===== src/rtl/warp_register_file_if.sv =====
// Control, operand and writeback bundle between the scheduler/decoder and one
// thread lane's warp register file.
interface warp_register_file_if #(
  parameter int DATA_BITS         = 8,
  parameter int NUM_REGS          = 16,
  parameter int NUM_WARPS         = 2,
  parameter int THREADS_PER_BLOCK = 4
);
  localparam int WW  = (NUM_WARPS > 1) ? $clog2(NUM_WARPS) : 1;
  localparam int AW  = $clog2(NUM_REGS);
  localparam int TCW = $clog2(THREADS_PER_BLOCK) + 1;

  logic                 enable;
  logic [3:0]           core_state;
  logic [WW-1:0]        warp_id;
  logic                 blk_load;
  logic [WW-1:0]        blk_warp;
  logic [DATA_BITS-1:0] block_id;
  logic [TCW-1:0]       thread_count;
  logic [AW-1:0]        rd_addr;
  logic [AW-1:0]        rs_addr;
  logic [AW-1:0]        rt_addr;
  logic                 reg_write_enable;
  logic                 nzp_write_enable;
  logic [2:0]           decoded_nzp;
  logic [1:0]           reg_input_mux;
  logic [DATA_BITS-1:0] immediate;
  logic [DATA_BITS-1:0] alu_out;
  logic                 load_issue;
  logic                 lsu_wb_valid;
  logic [WW-1:0]        lsu_wb_warp;
  logic [AW-1:0]        lsu_wb_rd;
  logic [DATA_BITS-1:0] lsu_wb_data;
  logic [DATA_BITS-1:0] rs;
  logic [DATA_BITS-1:0] rt;
  logic [2:0]           nzp;
  logic                 hazard;

  modport master (
    output enable, core_state, warp_id, blk_load, blk_warp, block_id, thread_count,
           rd_addr, rs_addr, rt_addr, reg_write_enable, nzp_write_enable, decoded_nzp,
           reg_input_mux, immediate, alu_out, load_issue,
           lsu_wb_valid, lsu_wb_warp, lsu_wb_rd, lsu_wb_data,
    input  rs, rt, nzp, hazard
  );

  modport slave (
    input  enable, core_state, warp_id, blk_load, blk_warp, block_id, thread_count,
           rd_addr, rs_addr, rt_addr, reg_write_enable, nzp_write_enable, decoded_nzp,
           reg_input_mux, immediate, alu_out, load_issue,
           lsu_wb_valid, lsu_wb_warp, lsu_wb_rd, lsu_wb_data,
    output rs, rt, nzp, hazard
  );
endinterface


===== src/rtl/warp_register_file.sv =====
// Per-lane register file with one bank, NZP flags and pending-load scoreboard
// per warp; the top three addresses are the read-only block/thread context.
module warp_register_file #(
  parameter int THREAD_ID         = 0,
  parameter int DATA_BITS         = 8,
  parameter int NUM_REGS          = 16,
  parameter int NUM_WARPS         = 2,
  parameter int THREADS_PER_BLOCK = 4
) (
  input logic                  clk,
  input logic                  reset,
  warp_register_file_if.slave  bus
);
  localparam int WW = (NUM_WARPS > 1) ? $clog2(NUM_WARPS) : 1;
  localparam int AW = $clog2(NUM_REGS);

  localparam logic [3:0]    ISSUE  = 4'b0011;
  localparam logic [3:0]    UPDATE = 4'b0111;
  localparam logic [1:0]    MUX_ARITH = 2'b00;
  localparam logic [1:0]    MUX_CONST = 2'b10;
  localparam logic [1:0]    MUX_MOVC  = 2'b11;
  localparam logic [AW-1:0] RO_B = AW'(NUM_REGS - 3);
  localparam logic [AW-1:0] RO_D = AW'(NUM_REGS - 2);
  localparam logic [AW-1:0] RO_T = AW'(NUM_REGS - 1);

  logic [NUM_REGS-1:0][DATA_BITS-1:0] bank [NUM_WARPS];
  logic [NUM_REGS-1:0]                pending [NUM_WARPS];
  logic [2:0]                         nzp_all [NUM_WARPS];
  logic [DATA_BITS-1:0]               blk_all [NUM_WARPS];
  logic [DATA_BITS-1:0]               dim_all [NUM_WARPS];

  logic [DATA_BITS-1:0] rs_reg, rt_reg;
  logic [DATA_BITS-1:0] rs_next, rt_next;
  logic [DATA_BITS-1:0] upd_value;
  logic                 is_issue, is_update;
  logic                 rd_writable, lsu_writable;
  logic                 movc_take, upd_write, pend_set;

  assign is_issue     = bus.enable && (bus.core_state == ISSUE);
  assign is_update    = bus.enable && (bus.core_state == UPDATE);
  assign rd_writable  = bus.rd_addr < RO_B;
  assign lsu_writable = bus.lsu_wb_rd < RO_B;
  // MOVC tests the flags held before this cycle against the decoded condition.
  assign movc_take    = |(nzp_all[bus.warp_id] & bus.decoded_nzp);
  assign pend_set     = is_issue && bus.load_issue && rd_writable;

  always_comb begin
    upd_value = bus.alu_out;
    upd_write = 1'b0;
    if (is_update && bus.reg_write_enable && rd_writable) begin
      case (bus.reg_input_mux)
        MUX_ARITH: begin upd_value = bus.alu_out;   upd_write = 1'b1;      end
        MUX_CONST: begin upd_value = bus.immediate; upd_write = 1'b1;      end
        MUX_MOVC:  begin upd_value = rs_reg;        upd_write = movc_take; end
        default:   begin upd_value = bus.alu_out;   upd_write = 1'b0;      end
      endcase
    end
  end

  function automatic logic [DATA_BITS-1:0] read_reg(input logic [WW-1:0] w,
                                                    input logic [AW-1:0] a);
    if (a == RO_T)      return DATA_BITS'(THREAD_ID);
    else if (a == RO_D) return dim_all[w];
    else if (a == RO_B) return blk_all[w];
    else                return bank[w][a];
  endfunction

  always_comb begin
    rs_next = read_reg(bus.warp_id, bus.rs_addr);
    rt_next = read_reg(bus.warp_id, bus.rt_addr);
  end

  generate
    for (genvar gi = 0; gi < NUM_WARPS; gi++) begin : g_warp
      logic [NUM_REGS-1:0][DATA_BITS-1:0] regs_reg;
      logic [NUM_REGS-1:0]                pend_reg;
      logic [2:0]                         nzp_reg;
      logic [DATA_BITS-1:0]               blk_reg, dim_reg;
      logic                               warp_sel, lsu_sel, blk_sel;

      assign warp_sel = (bus.warp_id == WW'(gi));
      assign lsu_sel  = bus.lsu_wb_valid && lsu_writable && (bus.lsu_wb_warp == WW'(gi));
      assign blk_sel  = bus.blk_load && (bus.blk_warp == WW'(gi));

      // LSU data beats a same-cycle UPDATE write; a pending set beats the LSU clear.
      always_ff @(posedge clk) begin
        if (reset) begin
          regs_reg <= '0;
          pend_reg <= '0;
          nzp_reg  <= '0;
          blk_reg  <= '0;
          dim_reg  <= '0;
        end else if (bus.enable) begin
          if (upd_write && warp_sel)
            regs_reg[bus.rd_addr] <= upd_value;
          if (lsu_sel) begin
            regs_reg[bus.lsu_wb_rd] <= bus.lsu_wb_data;
            pend_reg[bus.lsu_wb_rd] <= 1'b0;
          end
          if (pend_set && warp_sel)
            pend_reg[bus.rd_addr] <= 1'b1;
          if (is_update && bus.nzp_write_enable && warp_sel)
            nzp_reg <= bus.alu_out[2:0];
          if (blk_sel) begin
            blk_reg <= bus.block_id;
            dim_reg <= DATA_BITS'(bus.thread_count);
          end
        end
      end

      assign bank[gi]    = regs_reg;
      assign pending[gi] = pend_reg;
      assign nzp_all[gi] = nzp_reg;
      assign blk_all[gi] = blk_reg;
      assign dim_all[gi] = dim_reg;
    end
  endgenerate

  always_ff @(posedge clk) begin
    if (reset) begin
      rs_reg <= '0;
      rt_reg <= '0;
    end else if (is_issue) begin
      rs_reg <= rs_next;
      rt_reg <= rt_next;
    end
  end

  assign bus.rs     = rs_reg;
  assign bus.rt     = rt_reg;
  assign bus.nzp    = nzp_all[bus.warp_id];
  assign bus.hazard = bus.enable & (pending[bus.warp_id][bus.rs_addr] |
                                    pending[bus.warp_id][bus.rt_addr] |
                                    pending[bus.warp_id][bus.rd_addr]);
endmodule


===== src/flat_wrapper.sv =====
// flat-port wrapper written by rule: the top's interface ports become plain ports
module warp_register_file_flat 
#(
  parameter int THREAD_ID         = 0,
  parameter int DATA_BITS         = 8,
  parameter int NUM_REGS          = 16,
  parameter int NUM_WARPS         = 2,
  parameter int THREADS_PER_BLOCK = 4
)
  (clk, reset, bus_enable, bus_core_state, bus_warp_id, bus_blk_load, bus_blk_warp, bus_block_id, bus_thread_count, bus_rd_addr, bus_rs_addr, bus_rt_addr, bus_reg_write_enable, bus_nzp_write_enable, bus_decoded_nzp, bus_reg_input_mux, bus_immediate, bus_alu_out, bus_load_issue, bus_lsu_wb_valid, bus_lsu_wb_warp, bus_lsu_wb_rd, bus_lsu_wb_data, bus_rs, bus_rt, bus_nzp, bus_hazard);
  warp_register_file_if #(.DATA_BITS(DATA_BITS), .NUM_REGS(NUM_REGS), .NUM_WARPS(NUM_WARPS), .THREADS_PER_BLOCK(THREADS_PER_BLOCK)) bus_i ();
  input logic clk;
  input logic reset;
  input wire logic [$bits(bus_i.enable)-1:0] bus_enable;
  input wire logic [$bits(bus_i.core_state)-1:0] bus_core_state;
  input wire logic [$bits(bus_i.warp_id)-1:0] bus_warp_id;
  input wire logic [$bits(bus_i.blk_load)-1:0] bus_blk_load;
  input wire logic [$bits(bus_i.blk_warp)-1:0] bus_blk_warp;
  input wire logic [$bits(bus_i.block_id)-1:0] bus_block_id;
  input wire logic [$bits(bus_i.thread_count)-1:0] bus_thread_count;
  input wire logic [$bits(bus_i.rd_addr)-1:0] bus_rd_addr;
  input wire logic [$bits(bus_i.rs_addr)-1:0] bus_rs_addr;
  input wire logic [$bits(bus_i.rt_addr)-1:0] bus_rt_addr;
  input wire logic [$bits(bus_i.reg_write_enable)-1:0] bus_reg_write_enable;
  input wire logic [$bits(bus_i.nzp_write_enable)-1:0] bus_nzp_write_enable;
  input wire logic [$bits(bus_i.decoded_nzp)-1:0] bus_decoded_nzp;
  input wire logic [$bits(bus_i.reg_input_mux)-1:0] bus_reg_input_mux;
  input wire logic [$bits(bus_i.immediate)-1:0] bus_immediate;
  input wire logic [$bits(bus_i.alu_out)-1:0] bus_alu_out;
  input wire logic [$bits(bus_i.load_issue)-1:0] bus_load_issue;
  input wire logic [$bits(bus_i.lsu_wb_valid)-1:0] bus_lsu_wb_valid;
  input wire logic [$bits(bus_i.lsu_wb_warp)-1:0] bus_lsu_wb_warp;
  input wire logic [$bits(bus_i.lsu_wb_rd)-1:0] bus_lsu_wb_rd;
  input wire logic [$bits(bus_i.lsu_wb_data)-1:0] bus_lsu_wb_data;
  output wire logic [$bits(bus_i.rs)-1:0] bus_rs;
  output wire logic [$bits(bus_i.rt)-1:0] bus_rt;
  output wire logic [$bits(bus_i.nzp)-1:0] bus_nzp;
  output wire logic [$bits(bus_i.hazard)-1:0] bus_hazard;
  assign bus_i.enable = bus_enable;
  assign bus_i.core_state = bus_core_state;
  assign bus_i.warp_id = bus_warp_id;
  assign bus_i.blk_load = bus_blk_load;
  assign bus_i.blk_warp = bus_blk_warp;
  assign bus_i.block_id = bus_block_id;
  assign bus_i.thread_count = bus_thread_count;
  assign bus_i.rd_addr = bus_rd_addr;
  assign bus_i.rs_addr = bus_rs_addr;
  assign bus_i.rt_addr = bus_rt_addr;
  assign bus_i.reg_write_enable = bus_reg_write_enable;
  assign bus_i.nzp_write_enable = bus_nzp_write_enable;
  assign bus_i.decoded_nzp = bus_decoded_nzp;
  assign bus_i.reg_input_mux = bus_reg_input_mux;
  assign bus_i.immediate = bus_immediate;
  assign bus_i.alu_out = bus_alu_out;
  assign bus_i.load_issue = bus_load_issue;
  assign bus_i.lsu_wb_valid = bus_lsu_wb_valid;
  assign bus_i.lsu_wb_warp = bus_lsu_wb_warp;
  assign bus_i.lsu_wb_rd = bus_lsu_wb_rd;
  assign bus_i.lsu_wb_data = bus_lsu_wb_data;
  assign bus_rs = bus_i.rs;
  assign bus_rt = bus_i.rt;
  assign bus_nzp = bus_i.nzp;
  assign bus_hazard = bus_i.hazard;
  warp_register_file #(.THREAD_ID(THREAD_ID), .DATA_BITS(DATA_BITS), .NUM_REGS(NUM_REGS), .NUM_WARPS(NUM_WARPS), .THREADS_PER_BLOCK(THREADS_PER_BLOCK)) u_core (.clk(clk), .reset(reset), .bus(bus_i));
endmodule

===== config.mk =====
export PLATFORM = ihp-sg13g2
export DESIGN_NAME = warp_register_file_flat
export DESIGN_NICKNAME = d
export VERILOG_FILES = /design/src/rtl/warp_register_file_if.sv /design/src/rtl/warp_register_file.sv /design/src/flat_wrapper.sv
export SDC_FILE = /design/constraint.sdc
export NUM_CORES = 1
export LEC_CHECK = 0
export BUFFER_PORTS_ARGS = -buffer_cell sg13g2_buf_2
export CAP_MARGIN = 20
export CORE_MARGIN = 20
export CORE_UTILIZATION = 50
export CTS_CLUSTER_DIAMETER = 120
export CTS_CLUSTER_SIZE = 7
export DETAILED_ROUTE_END_ITERATION = 8
export PLACE_DENSITY = 0.69
export SLEW_MARGIN = 20
export SYNTH_ARGS = -nofsm -noshare
export SYNTH_HDL_FRONTEND = slang
export SYNTH_SLANG_ARGS = --single-unit

===== constraint.sdc =====
create_clock -name clk -period 3.9 [get_ports clk]
set_input_delay 0.585 -clock clk [delete_from_list [all_inputs] [get_ports clk]]
set_output_delay 0.585 -clock clk [all_outputs]
set_load 0.02 [all_outputs]

Yosys cells after proc, flatten, opt, wreduce, memory -nomap -nowiden --
Index checks and enable logic that the tools add are counted.
Storage, ports and cells: register bits 332, input bits 71, output and inout port bits 20, word-level logic and storage cells 164
Cells by class: $lt $le $gt $ge 9, equality and inequality tests 10, multiplexer cells 63, bitwise operators 13, reductions and logical operators 27
Operators with widths (count):
- $mux W128 | 11
- $bwmux W128 | 4
- $mux W16 | 11
- $mux W8 | 16
- $bmux W8 S4 | 2
- $demux W8 S4 | 2
- $and A16 B16 Y16 | 2
- $or A16 B16 Y16 | 2
- $eq A4 B4 Y1 const B | 6
- $logic_and A1 B1 Y1 | 20
- $lt A4 B5 Y1 const B | 4
- $not A16 Y16 | 1
- $pmux W8 S2 | 1
- $bmux W1 S4 | 3
- $mux W3 | 4
- $demux W1 S4 | 2
- $ge A4 B1 Y1 const B | 2
- $lt A4 B4 Y1 const B | 2
- $reduce_and A2 Y1 | 4
- $mux W1 | 6
- $eq A2 B2 Y1 const B | 2
- $eq A4 B2 Y1 const B | 1
- $eq A4 B3 Y1 const B | 1
- $and A3 B3 Y3 | 1
- 9 further kinds | 12

Depth between registers and ports, before layout --
depth after elaboration 14, mapped depth 12, mapped depth without buffers 6

Worst setup path before layout --
No wires, ideal clock.
kind input port to output port, start point input bus_warp_id, end point output bus_hazard, arrival time 1557 ps, required time 3315 ps, path slack 1758 ps, stages on the path 9, buffers on the path 4, cell sequence buf_8 buf_4 buf_4 buf_2 mux4_1 mux2_1 nand2_1 nand4_1 and2_1
On the way: word-level cells in the longest chain between the ends 9, elaborated cells on any way between the ends 13, classes of those cells mux: 9; bitwise: 4
RTL lines:
- start: declaration | line flat_wrapper.sv:16 | input wire logic [$bits(bus_i.warp_id)-1:0] bus_warp_id;
- $not A1 Y2 (not written as such) (*) | line warp_register_file.sv:132, warp_register_file.sv:133, warp_register_file.sv:134
- $mux W16 (not written as such) (*) (3 in series) | line warp_register_file.sv:132, warp_register_file.sv:133, warp_register_file.sv:134
- $bmux W1 S4 (on tied branches) | line warp_register_file.sv:132, warp_register_file.sv:133
- $mux W1 (on tied branches) | line warp_register_file.sv:132, warp_register_file.sv:133
- $or A1 B1 Y1 | line warp_register_file.sv:132 | assign bus.hazard = bus.enable & (pending[bus.warp_id][bus.rs_addr] |
- $or A1 B1 Y1 (*) | line warp_register_file.sv:133 | pending[bus.warp_id][bus.rt_addr] |
- $and A1 B1 Y1 (*) | line warp_register_file.sv:132
- end: declaration | line flat_wrapper.sv:38 | output wire logic [$bits(bus_i.hazard)-1:0] bus_hazard;
Every way passes the cells marked *; elsewhere a longest branch is shown, timed or not. The select of a mux whose other input is x is not followed.

Worst setup path after layout --
Same ends and word-level chain as after synthesis.

==> run metrics <==
CP required 3310 ps; Placed Instance Area 37200 sq um; final wirelength 104000 um; Pins Over Slew Limit 0; die area 95800 sq um; Synth top area share 37.5%; largest area contributor in the netlist dfrbpq_1; WL Metal2 45800 um; antenna violations before repair 0; RSZ-0062 raised after global routing false; post-route ant nets 0; Syn Std Cell Area 36300 sq um; Post-CTS Repair Setup Buffers 0; buffer depth of the longest clock path 3; Synth Area per Inst 17.0 sq um; CP Capture Type output pin; max reg flops 208; layout filler cell count 3901; synth-to-layout area growth 8.10%; Worst slew margin 64.1%; initial core utilization 50.9%; outcome complete, no violations; startpoint types primary input; Synth cell types 38; CTS root buf buf_8; CP Class in -> out; Hold Vio Cnt, Final 0; fin crit share 72.2%; Setup TNS Final 0 ps; final instance area 39200 sq um; wire per inst 41.7 um; Slew @ Worst Pin 900 ps; PostCTS Resize Cnt 0; IO buf count 90; Worst R2R Setup Slack 1650 ps; max-fanout violation count 0; Max Cap Viol 0; Clock Sinks 278; hold path depth 2; Clock Latency Late Sink 330 ps; post-synthesis cell count 2131; sequential share of the synthesized area 37.5%; Via density 7.72; R2R depth 7; Max Freq 355 MHz; pwr/cell area 180 nW/um^2; DRT Pass-1 Iters 6; clk_skew 20.8 ps; number of buffers created by CTS 49; post-layout net count 2553; DRC marker count from the first detailed-route iteration 2073; GRT Resource Usage Total 13.8%; first-pass GRT wire length 149000 um; H-tree Lvls 3; Yosys warnings 1; share of cells above drive strength 1 7.21%; DR vias 19200; drt drc 0; DR WL Metal4 10800 um; total grt overflow 0; Final Util 55.1%; leakage 2170 nW; top routing layer used Metal5; ANT cells 0; Tap Cells 0; post-DP HPWL 82400 um; final setup vio count 0; critical path data arrival time 2230 ps; die width 309 um; CTS tree done; hold slack 293 ps; Die Y 309 um; clock-pin slew on the worst setup and hold paths 30 ps; Ports 91; main area contributors after synthesis dfrbpq_1 38%, mux4_1 14%, a221oi_1 9.4%; most frequent cells in the layout 278 x dfrbpq_1, 278 x tiehi, 254 x buf_1; Power Total 0.00707 W; RePlAce Congestion 0.573; WL Metal3 45200 um; vias in the first global route 18200; Hold-fix buffers, CTS 0; Synth Register Bits 278; largest net degree at the start of global routing 9; min Tclk post-route 2820 ps; CORE AREA 71300 sq um; Max IR drop VDD 5630 uV; Rows 70; Crit Path Max Fanout 8; Hold Path Class reg -> reg
path summary, 6_finish.rpt:
kind / startpoint / endpoint
worst min register to register: u_core.bus.rt[3]$_SDFFE_PP0P_ / u_core.bus.rt[3]$_SDFFE_PP0P_
worst min-delay path: u_core.bus.rt[3]$_SDFFE_PP0P_ / u_core.bus.rt[3]$_SDFFE_PP0P_
worst max register to register: u_core.g_warp[0].nzp_reg[0]$_SDFFE_PP0P_ / u_core.bank[201]$_SDFFE_PP0P_
worst max-delay path: bus_warp_id / bus_hazard
worst max-delay path, cell delays in order:
cell and delay (ps):
buf_2 150, buf_2 190, buf_1 210, buf_1 250
mux4_1 180, mux2_1 120, mux2_1 120, a22oi_1 100
nand4_1 120, and2_1 110, buf_2 100
routing by layer:
layer | track usage (%) | vias to the layer above
Metal5 | 0.433 | -
Metal4 | 1.87 | 109
Metal3 | 21.9 | 1336
Metal2 | 32.3 | 9065
Metal1 | - | 8648
per-stage QoR:
| stage | std cells | worst slack (ps) |
|---|---|---|
| floorplan | 2408 | 1760 |
| global placement | 2431 | 1060 |
| detailed placement | 2431 | 925 |
| CTS | 2481 | 1080 |
| global route | 2481 | 949 |
| finish | 2481 | 1080 |
Yosys cell counts:
cell,count
and3_2,1
and2_1,30
a21o_1,32
mux2_2,5
a21oi_1,166
nand4_1,13
nor4_1,15
nor3_1,17
a221oi_1,234
or3_1,2
or4_1,2
tiehi,1
a22oi_1,106
nand2_2,3
nor4_2,18
inv_1,158
nand3_1,32
and4_1,3
buf_4,81
inv_2,1
nand3b_1,1
o21ai_1,134
buf_1,122
mux2_1,44
nand2b_1,15
nor2_1,86
and3_1,4
mux4_1,130
buf_8,31
nand2_1,233
a21oi_2,2
nor2_2,5
nor2b_1,25
or2_1,10
nor2b_2,2
dfrbpq_1,278
buf_16,5
buf_2,84
where the power goes:
group          switching (W)  internal (W)  total [W]
clock network       0.000916       0.00165    0.00257
logic               0.000346      0.000241   0.000587
registers          0.0000125       0.00389    0.00391
logic make-up after synthesis:
logic type	after synthesis	share of synthesized area, %
muxes	179	16.1
buffers and inverters	482	12.8
AOI/OAI and AO/OA	674	21.2
other	1	0.0200
DFF	278	37.5
and+or+nand+nor	517	12.3
final cells by class:
cell class,instances,area (sq um),area share (%)
tie,278,2020,5.14
clock inverter,1,7.26,0.0185
clock buffer,49,2030,5.16
sequential,278,13600,34.7
multi-input combinational,1370,18000,45.9
inverter,159,867,2.21
timing repair buffer,346,2680,6.82
Power figures use the tool's default switching activity.
